==> src/rtl/pipe_stage_reg.sv <==
// Pipeline stage register with valid/ready handshake, optional 2-entry skid buffer,
// synchronous flush that inserts bubbles, and a saturating stall-cycle counter.
module pipe_stage_reg #(
    parameter int CTRL_W = 12,
    parameter int DATA_W = 111,
    parameter int SKID   = 1,
    parameter int CNT_W  = 16
) (
    input  logic              clk,
    input  logic              reset,
    input  logic              flush,
    input  logic              in_valid,
    output logic              in_ready,
    input  logic [CTRL_W-1:0] in_ctrl,
    input  logic [DATA_W-1:0] in_data,
    output logic              out_valid,
    input  logic              out_ready,
    output logic [CTRL_W-1:0] out_ctrl,
    output logic [DATA_W-1:0] out_data,
    output logic [1:0]        count,
    output logic [CNT_W-1:0]  stall_cnt
);

    logic              out_valid_reg;
    logic [CTRL_W-1:0] out_ctrl_reg;
    logic [DATA_W-1:0] out_data_reg;
    logic [CNT_W-1:0]  stall_cnt_reg;
    logic              stalled;
    logic              in_xfer;

    assign stalled   = out_valid_reg && !out_ready;
    assign in_xfer   = in_valid && in_ready;

    assign out_valid = out_valid_reg;
    assign out_ctrl  = out_ctrl_reg;
    assign out_data  = out_data_reg;
    assign stall_cnt = stall_cnt_reg;

    // Counts stalled edges regardless of flush; only reset clears it.
    always_ff @(posedge clk) begin
        if (reset) begin
            stall_cnt_reg <= '0;
        end else if (stalled && !(&stall_cnt_reg)) begin
            stall_cnt_reg <= stall_cnt_reg + 1'b1;
        end
    end

    generate
        if (SKID != 0) begin : g_skid
            logic              skid_valid_reg;
            logic [CTRL_W-1:0] skid_ctrl_reg;
            logic [DATA_W-1:0] skid_data_reg;

            // Ready depends only on held state, so out_ready never reaches in_ready.
            assign in_ready = !skid_valid_reg;
            assign count    = {1'b0, out_valid_reg} + {1'b0, skid_valid_reg};

            always_ff @(posedge clk) begin
                if (reset) begin
                    out_valid_reg  <= 1'b0;
                    out_ctrl_reg   <= '0;
                    out_data_reg   <= '0;
                    skid_valid_reg <= 1'b0;
                    skid_ctrl_reg  <= '0;
                    skid_data_reg  <= '0;
                end else if (flush) begin
                    out_valid_reg  <= 1'b0;
                    out_ctrl_reg   <= '0;
                    skid_valid_reg <= 1'b0;
                end else if (!stalled) begin
                    // in_ready is low while the skid is full, so no input arrives in that branch.
                    if (skid_valid_reg) begin
                        out_valid_reg  <= 1'b1;
                        out_ctrl_reg   <= skid_ctrl_reg;
                        out_data_reg   <= skid_data_reg;
                        skid_valid_reg <= 1'b0;
                    end else if (in_xfer) begin
                        out_valid_reg <= 1'b1;
                        out_ctrl_reg  <= in_ctrl;
                        out_data_reg  <= in_data;
                    end else begin
                        out_valid_reg <= 1'b0;
                        out_ctrl_reg  <= '0;
                    end
                end else if (in_xfer) begin
                    skid_valid_reg <= 1'b1;
                    skid_ctrl_reg  <= in_ctrl;
                    skid_data_reg  <= in_data;
                end
            end
        end else begin : g_noskid
            assign in_ready = out_ready || !out_valid_reg;
            assign count    = {1'b0, out_valid_reg};

            always_ff @(posedge clk) begin
                if (reset) begin
                    out_valid_reg <= 1'b0;
                    out_ctrl_reg  <= '0;
                    out_data_reg  <= '0;
                end else if (flush) begin
                    out_valid_reg <= 1'b0;
                    out_ctrl_reg  <= '0;
                end else if (in_xfer) begin
                    out_valid_reg <= 1'b1;
                    out_ctrl_reg  <= in_ctrl;
                    out_data_reg  <= in_data;
                end else if (out_valid_reg && out_ready) begin
                    out_valid_reg <= 1'b0;
                    out_ctrl_reg  <= '0;
                end
            end
        end
    endgenerate

endmodule

==> config.mk <==
export PLATFORM = asap7
export DESIGN_NAME = pipe_stage_reg
export DESIGN_NICKNAME = d
export VERILOG_FILES = /design/src/rtl/pipe_stage_reg.sv
export SDC_FILE = /design/constraint.sdc
export NUM_CORES = 1
export LEC_CHECK = 0
export ABC_AREA = 1
export BUFFER_PORTS_ARGS = -buffer_cell BUFx2_ASAP7_75t_R
export CORE_AREA = 1.2 1.2 16.3 27.8
export CORNER = TC
export CTS_BUF_LIST = BUFx4_ASAP7_75t_R
export CTS_CLUSTER_DIAMETER = 40
export CTS_CLUSTER_SIZE = 24
export DETAILED_ROUTE_END_ITERATION = 16
export DIE_AREA = 0 0 17.5 29
export GPL_ROUTABILITY_DRIVEN = 0
export HOLD_SLACK_MARGIN = 15.0
export PLACE_DENSITY = 0.69
export SLEW_MARGIN = 20
export SYNTH_ARGS = -nofsm -noshare
export SYNTH_HDL_FRONTEND = slang
export SYNTH_SLANG_ARGS = --single-unit
export TNS_END_PERCENT = 5
==> constraint.sdc <==
# times in ps, capacitances in fF
create_clock -name clk -period 440 [get_ports clk]
set_clock_uncertainty 5 [all_clocks]
set_input_delay 88 -clock clk [delete_from_list [all_inputs] [get_ports clk]]
set_output_delay 88 -clock clk [all_outputs]
set_load 0.5 [all_outputs]
==> results of run 1 <==
layout make-up:
cell class | instances | share of cell area [%]
Timing Repair Buffer | 530 | 18.5
Clock buffer | 19 | 0.886
Inverter | 164 | 3.31
Sequential cell | 264 | 35.2
Tap cell | 194 | 2.58
Multi-Input combinational cell | 837 | 39.5
worst max-delay path, cell delays in order (launching register included):
cell      delay, ps
DFFHQNx3        102
BUFx10           45
XOR2x2           44
BUFx2            17
through the flow:
step	std cells	power (uW)	util [%]	hold slack (ps)	instance area [sq um]
after floorplan	1378	911	-	45.6	181
after global placement	1752	966	50.7	46.8	199
after detailed placement	1752	967	50.7	47.4	199
after CTS	1964	1260	54.8	15.0	215
after global routing	2008	1300	55.7	22.3	219
final	2008	1260	55.7	28.9	219
per-layer routing:
| layer | vias to the layer above | track usage [%] | part of all wire, % |
|---|---|---|---|
| M1 | 5414 | - | - |
| M2 | 7059 | 20.3 | 39 |
| M3 | 628 | 17.8 | 48 |
| M4 | 124 | 2.85 | 9.9 |
| M5 | 0 | 1.94 | 3.2 |
| M6 | 0 | 0 | 0 |
| M7 | - | 0 | 0 |
kinds of logic (layout without fill, tap and decap cells):
logic type / count (synthesis) / count (layout)
compound gates: 643 / 643
buf+inv: 277 / 713
flops: 264 / 264
simple gates: 191 / 191
xor+xnor: 3 / 3
power by group through the flow:
stage               combinational (uW)  sequential (uW)  clock [uW]
finish                             210              760         286
global route                       222              762         311
CTS                                204              760         294
detailed placement                 175              793           0
global placement                   174              793           0
floorplan                          121              790           0
cells in the final DEF, fill, tap and decap left out, drive strengths merged:
cell type / synthesis / routed
BUF: 113 / 549
DFFHQN: 264 / 264
AOI21: 252 / 252
OA21: 238 / 238
INV: 164 / 164
NOR2: 147 / 147
AO21: 132 / 132
NAND2: 19 / 19
OR3: 13 / 13
AOI221: 12 / 12
OAI21: 8 / 8
AND2: 5 / 5
XOR2: 3 / 3
NAND3: 2 / 2
NOR3: 2 / 2
AND4: 2 / 2
AOI211: 1 / 1
AND3: 1 / 1
worst max-delay path by stage:
| stage | slack, ps | to | from | cells past startpoint |
|---|---|---|---|---|
| 5_1_grt | 15 | count[0] | g_skid.skid_valid_reg | 3 |
| 4_1_cts | 3 | count[0] | g_skid.skid_valid_reg | 3 |
| 3_5_place_dp | 52 | out_data[15] | g_skid.skid_valid_reg | 7 |
| 6_report | 30 | count[0] | g_skid.skid_valid_reg | 3 |
| 2_1_floorplan | 167 | g_skid.skid_data_reg[102] | out_ready | 7 |
| 3_3_place_gp | 62 | out_data[17] | g_skid.skid_valid_reg | 7 |
==> results.txt, run 1 <==
The number of fill cells in the layout came out at 1961. The post-CTS setup buffer count came out at 0. The portion of synthesized cell area occupied by the leading cell type is 42.6%.

The worst-case IR drop observed on VDD is 2.90 mV. The first-pass GRT wire length is 6050 um. In this run, flip-flops and latches consume 60.5% of the power. STA classifies the critical path startpoint as a flip-flop.

The chip width came out at 17.5 um. The net switching share of the total power came out at 25.6%. The synthesized instance count came out at 1378. The count of buffers inserted at the top-level ports is 270. The post-detailed-routing wire length came out at 3790 um. The origin of the worst min-delay path is reset.

The via count of the first global-routing pass came out at 12.5k. The maximum achievable frequency came out at approximately 2.4 GHz. The number of hold-slack violations in the final timing report came out at 0.

Of all flip-flops after synthesis, the portion carrying an async set or reset was 0%. The post-detailed-route count of antenna-violating nets is 0. The average vias per placed instance is 6.59. The M2 wire length came out at 1490 um. The worst path required time came out at 347 ps. Post-CTS repair changed the size of 0 cells. Clock-pin slew was measured on the worst setup and hold paths at 46 ps. The area enclosed by the die boundary came out at 508 sq um. The number of hold buffers added after CTS is a little under 200. By count the netlist is led by DFFHQNx1 (264), AOI21x1 (252), OA21x2 (238), INVx1 (163), NOR2x1 (144). The endpoint identified for the worst register-to-register timing path is out_data[15].

The residual overflow from global routing is 0. The time the worst path needs with I/O delays and setup came out at 410 ps. The number of nets in the synthesized netlist came out at 1506. 0 antenna diodes ended up in the layout.

The number of nets at the end of the flow came out at a little under 2k. The worst setup path is of the flip-flop to output port kind. The ratio of final minimum period to clock period came out at 93.2%. The wire length on M3 came out at 1810 um.

The total number of vias is between 10k and 15k. Setup repair after global routing left no endpoint under its margin. By area the synthesized netlist is led by DFFHQNx1 (43%), AOI21x1 (16%), OA21x2 (13%). The maximum buffer depth of the clock tree is 3. The tightest min-delay check is of the input port to flip-flop type.

The maximum level of the CTS H-tree came out at 1. The biggest area contributor in the post-synthesis netlist is DFFHQNx1. Of all nets on the critical path, the largest fanout is 55. The clock tree from TritonCTS is built. The number of cells on the worst reg-to-reg path is 7. The cell area power density is around 5700 nW/um^2. The path with the worst hold slack has its endpoint at stall_cnt[15]. The post-synthesis share of cell area spent on xor and xnor gates came out at 0.266%. The fraction of power consumed by combinational cells came out at around 17%. The initial standard-cell utilization of the core is 46.0%.

The number of top-level design ports came out at about 270. The floorplan step defined a core boundary enclosing 393 sq um. STA classifies the critical path endpoint as an output port. The area fraction in and, or, nand and nor cells after synthesis came out at 9.56%. The worst register-to-register path begins at g_skid.skid_valid_reg.

The register-to-register setup slack is 37 ps. The count of standard-cell rows came out at 97. The max-slew violation count came out at 0. The maximum number of pins on one net before global-route repair came out at 131. The area of the mapped netlist came out at 181 sq um. The area share of fa/ha/maj cells after synthesis is 0%. The global routing usage summed across all routing layers is 8.80%. Cell internal power was estimated by the tool at 933 uW. The flow ran to the end, and the final reports show no timing, DRC or antenna violations. The count of maximum capacitance violations is 0. The number of stages on the worst hold path is 2. The clock network fraction of total power came out at between 20% and 30%. By area, the combinational part of the netlist is dominated by compound AO/OA/AOI/OAI gates. The DRC violations left came out at 0.

The clock reaches the later pin of the worst-skew pair after 98 ps. For this run, the number of Yosys warnings is 1. In this run the power spent charging and discharging nets is roughly 320 uW. The transition time at the pin with the least slew margin is 270 ps. The number of CTS-inserted buffers came out at 14.

Of the synthesized area, sequential elements account for 42.6%. Compared with the post-synthesis result, the final layout area differs by 21.1%. The leakage dissipation is 0.194 uW.

The final number of setup-violating endpoints came out at 0. The buffer cell driving the clock tree root is BUFx4. The clock sink total came out at ~260.

Yosys instantiated no cell more often than DFFHQNx1. In this run the tightest slew margin relative to its limit is about 16%. The count of TritonRoute iterations in the first routing pass came out at 2.

In this run, distinct cell masters in the synthesized netlist total 27. The worst-case setup slack after placement came out at 52.4 ps. The sequential cell area is 77.0 sq um.

The M4 routed wirelength came out at between 300 and 400 um. The mean routed wirelength per cell is 1.89 um. The aggregate negative setup slack is 0 ps. The arrival time at the worst endpoint is 317 ps. The prevailing post-synth register cell is DFFHQNx1. The post-synthesis compound-gate area fraction came out at 38.1%.

Measured along the y axis, the die boundary spans 29 um. The ratio of cells with drive above 1 in the final layout is 44.2%. Synthesis inferred 264 register bits. The detailed router finished its first iteration with about 190 violations.

The final HPWL from detailed placement came out at 2530 um. The synthesized area divided by synthesized cell count is 0.131 sq um. The area used by multi-input combinational logic is between 80 and 90 sq um. After layout, the worst setup slack is 29.9 ps.
No activity file was read; power rests on OpenSTA's default activity.
==> run 2: changes to the inputs <==
--- a/config.mk
+++ b/config.mk
@@ -5,15 +5,14 @@
 export SDC_FILE = /design/constraint.sdc
 export NUM_CORES = 1
 export LEC_CHECK = 0
-export ABC_AREA = 1
 export BUFFER_PORTS_ARGS = -buffer_cell BUFx2_ASAP7_75t_R
-export CORE_AREA = 1.2 1.2 16.3 27.8
+export CORE_AREA = 1.2 1.2 16 27.1
 export CORNER = TC
 export CTS_BUF_LIST = BUFx4_ASAP7_75t_R
 export CTS_CLUSTER_DIAMETER = 40
 export CTS_CLUSTER_SIZE = 24
 export DETAILED_ROUTE_END_ITERATION = 16
-export DIE_AREA = 0 0 17.5 29
+export DIE_AREA = 0 0 17.2 28.3
 export GPL_ROUTABILITY_DRIVEN = 0
 export HOLD_SLACK_MARGIN = 15.0
 export PLACE_DENSITY = 0.69
==> run 2 against run 1 <==
Register-to-register slack better by 33 ps. Cell count down 8.3%. Total power down 2.1%. Combinational power down 14%. Critical path type is now flip-flop to flip-flop. Critical endpoint is now g_skid.skid_data_reg[27]. Largest cell class unchanged.
==> results.txt, run 2 <==
Status: completed (unchanged). The number of hold-slack violations in the final timing report came out at 0 (unchanged). The number of nets at the end of the flow came to 1776 (was 1939). The mean routed wirelength per cell is 1.96 um (was 1.89 um). The longest individual stage delay on the worst path came out at 83 ps (was 102 ps).

The critical path start-end classification is flip-flop to flip-flop (was flip-flop to output port). The total number of vias is 12.6k (was 13.2k). The fraction of power consumed by combinational cells is 14.7% (was 16.7%). The via count of the first global-routing pass is 11.7k (was 12.5k). The number of diodes was 0 (unchanged). The portion of synthesized cell area occupied by the leading cell type came out at 44.7% (was 42.6%).

The synthesized instance count is 1336 (was 1378). The clock network fraction of total power was 23.6% (was 22.8%). The count of buffers inserted at the top-level ports came out at 270 (unchanged). The number of hold buffers added after CTS is 124 (was 193). The nature of the critical path endpoint is a flip-flop (was output port).

The number of distinct library cell variants in the gate-level netlist after synthesis came out at 27 (unchanged). Unrepaired setup endpoints after global routing: no (unchanged). The residual overflow from global routing came out at 0 (unchanged).

The number of nets in the synthesized netlist is 1464 (was 1506). List of cells traversed by the critical path: OR2x2 -> OR4x1 -> BUFx6f -> NAND2x1 -> OA211x2 (was BUFx10 -> XOR2x2 -> BUFx2). The number of CTS-inserted buffers came to 14 (unchanged). The area inside the core boundary came out at 378 sq um (was 393 sq um). The final HPWL from detailed placement came to 2430 um (was 2530 um). The switching power came out at 304 uW (was 322 uW). The final number of setup-violating endpoints is 0 (unchanged). The clock sink total was 264 (unchanged). The number of stages on the worst hold path came out at 3 (was 2).

The worst-case headroom to the max-slew limit came to 22.1% (was 15.6%). The count of TritonRoute iterations in the first routing pass is 4 (was 2). The count of maximum capacitance violations is 0 (unchanged). The first-pass GRT wire length came out at 5750 um (was 6050 um). The transition time at the pin with the least slew margin came out at 249 ps (was 270 ps). The global routing usage summed across all routing layers came out at 8.65% (was 8.80%). The post-detailed-routing wire length is 3620 um (was 3790 um).

The worst path required time is 521 ps (was 347 ps). The maximum resistive drop on vdd came out at 2.09 mV (was 2.90 mV). The clock transition time at the flip-flop clock pins of the worst setup and hold paths came to 44 ps (was 46 ps). The cell area power density is 6090 nW/um^2 (was 5740 nW/um^2). The clock latency on the worst-skew pair is 99 ps (was 98 ps). The starting DRC count in detailed routing came out at 223 (was 187).

The number of instances resized during post-cts repair is 0 (unchanged). The number of top-level design ports came to 271 (unchanged). The maximum number of pins on one net before global-route repair is 117 (was 131). The DRC violations left came out at 0 (unchanged). The count of standard-cell rows came to 95 (was 97). The aggregate negative setup slack came to 0 ps (unchanged). The sequential share of the synthesized area is 44.7% (was 42.6%). The sequential cell fraction of total power came out at 61.7% (was 60.5%).

The clock tree from TritonCTS is built (unchanged). The critical path launch point is out_valid (was g_skid.skid_valid_reg). The area of the mapped netlist is 172 sq um (was 181 sq um).

The leakage dissipation came to 0.175 uW (was 0.194 uW). The origin of the worst min-delay path is reset (unchanged). The critical path launch point type is a flip-flop (unchanged). The maximum level of the CTS H-tree came to 1 (unchanged). The chip width came out at 17.2 um (was 17.5 um).

The ratio of cells with drive above 1 in the final layout came out at 42.0% (was 44.2%). The most frequent standard cell in the layout excluding fill and tap cells was BUFx2 (unchanged). The count of synthesis-stage warnings from yosys is 1 (unchanged). The area enclosed by the die boundary came out at 487 sq um (was 508 sq um). The cell with the largest stage delay on the worst path is DFFHQNx1 (was DFFHQNx3). Most frequent cells in the layout: BUFx2 (394), DFFHQNx1 (263), OA211x2 (251) (was BUFx2 (505), DFFHQNx1 (263), AOI21x1 (252)). The arrival time at the worst endpoint came to 451 ps (was 317 ps). The post-detailed-route count of antenna-violating nets is 0 (unchanged). The post-synthesis async set-or-reset flop share is 0% (unchanged). The ratio of final minimum period to clock period is 84.1% (was 93.2%). The beginning of the worst register-to-register path is out_valid (was g_skid.skid_valid_reg).

The internal power of the cells is 926 uW (was 933 uW). Leading cell types by count after synthesis: DFFHQNx1 (264), OA211x2 (251), NAND2x1 (241), INVx1 (145), NOR2x1 (128) (was DFFHQNx1 (264), AOI21x1 (252), OA21x2 (238), INVx1 (163), NOR2x1 (144)). Largest cells by area after synthesis: DFFHQNx1 (45%), OA211x2 (17%), NAND2x1 (12%) (was DFFHQNx1 (43%), AOI21x1 (16%), OA21x2 (13%)).

The maximum buffer depth of the clock tree is 3 (unchanged). The buffer cell driving the clock tree root is BUFx4 (unchanged). The kind of path behind the tightest hold check is input port to flip-flop (unchanged). The post-route total power is 1230 uW (was 1260 uW). The library cell with the highest instance count after synthesis is DFFHQNx1 (unchanged). The dominant cell type by area after synthesis is DFFHQNx1 (unchanged). The average vias per placed instance came out at 6.85 (was 6.59). The height of the die is 28.3 um (was 29 um). The max-slew violation count is 0 (unchanged). The synthesis-to-finish area growth is 17.3% (was 21.1%). The post-CTS setup buffer count is 0 (unchanged). The peak fanout along the critical path came out at 84 (was 55). The prevailing post-synth register cell is DFFHQNx1 (unchanged). The time the worst path needs with I/O delays and setup came out at 370 ps (was 410 ps). The net switching share of the total power was 24.7% (was 25.6%).

The maximum achievable frequency came out at 2.70 GHz (was 2.44 GHz). The flop and latch count out of synthesis came out at 264 (unchanged). The number of cells on the worst reg-to-reg path is 5 (was 7). The synthesized area divided by synthesized cell count is 0.129 sq um (was 0.131 sq um).

The initial standard-cell utilization of the core came out at 45.5% (was 46.0%).
## run 2: cell types whose count changed in the layout (fill, tap and decap cells not counted), sizes merged, moves of 8 or more
cell / previous run / this run
AO21: 132 / 121
OA21: 238 / 2
INV: 164 / 146
AND3: 1 / 21
AOI21: 252 / 2
AOI221: 12 / 1
NAND2: 19 / 241
NOR2: 147 / 128
OA211: 0 / 251
OR4: 0 / 11
OAI21: 8 / 0
BUF: 549 / 431
## run 2: final timing paths
path,endpoint,slack (ps)
max,g_skid.skid_data_reg[27],70
min reg2reg,stall_cnt[15],56
max reg2reg,g_skid.skid_data_reg[27],70
min,stall_cnt[15],25
## run 2: area by class of cell
type                            instances  area, sq um
Sequential cell                       264         77.0
Clock buffer                           20         2.04
Multi-Input combinational cell        811         79.7
Inverter                              146         6.44
Timing Repair Buffer                  411         31.0
Tap cell                              190         5.54
Fill cell                            1858          176
## run 2: power by group through the flow
stage	clock network (uW)	registers [uW]	logic [uW]
after floorplan	0	789	106
after global placement	0	791	161
after detailed placement	0	791	161
after CTS	298	758	182
after global routing	316	760	192
final	290	758	181
## run 2: worst max-delay path, delay by kind of cell (launching register included)
kind                   cells  cell delay (ps)
buffers and inverters      1               39
and+or+nand+nor            3              137
AOI/OAI and AO/OA          1               33
DFF                        1               83
## run 2: layer usage
layer / global-route usage (%) / routed length [um] / up-vias
M7: 0 / 0 / -
M2: 19.8 / 1430 / 6732
M3: 17.5 / 1720 / 674
M1: - / - / 5083
M6: 0 / 0 / 0
M4: 2.87 / 350 / 120
M5: 1.96 / 117 / 0
## run 2: cell families (layout without fill, tap and decap cells)
family | Yosys count | in the layout | share of synthesized area (%)
xor+xnor | 1 | 1 | 0.0932
flops | 264 | 264 | 44.7
simple gates | 429 | 429 | 22.2
compound gates | 381 | 381 | 24.0
buf+inv | 261 | 577 | 8.96
## run 2: through the flow
| step | setup slack (ps) | utilization (%) | hold slack (ps) | std cells | cell area, sq um |
|---|---|---|---|---|---|
| floorplan | 156 | - | 49.7 | 1336 | 172 |
| finish | 69.9 | 53.3 | 24.7 | 1842 | 202 |
| global route | 77.3 | 53.3 | 15.4 | 1842 | 202 |
| CTS | 86.4 | 53.3 | 18.5 | 1842 | 202 |
| detailed placement | 70.8 | 50.4 | 54.6 | 1698 | 191 |
| global placement | 72.9 | 50.4 | 52.8 | 1698 | 191 |
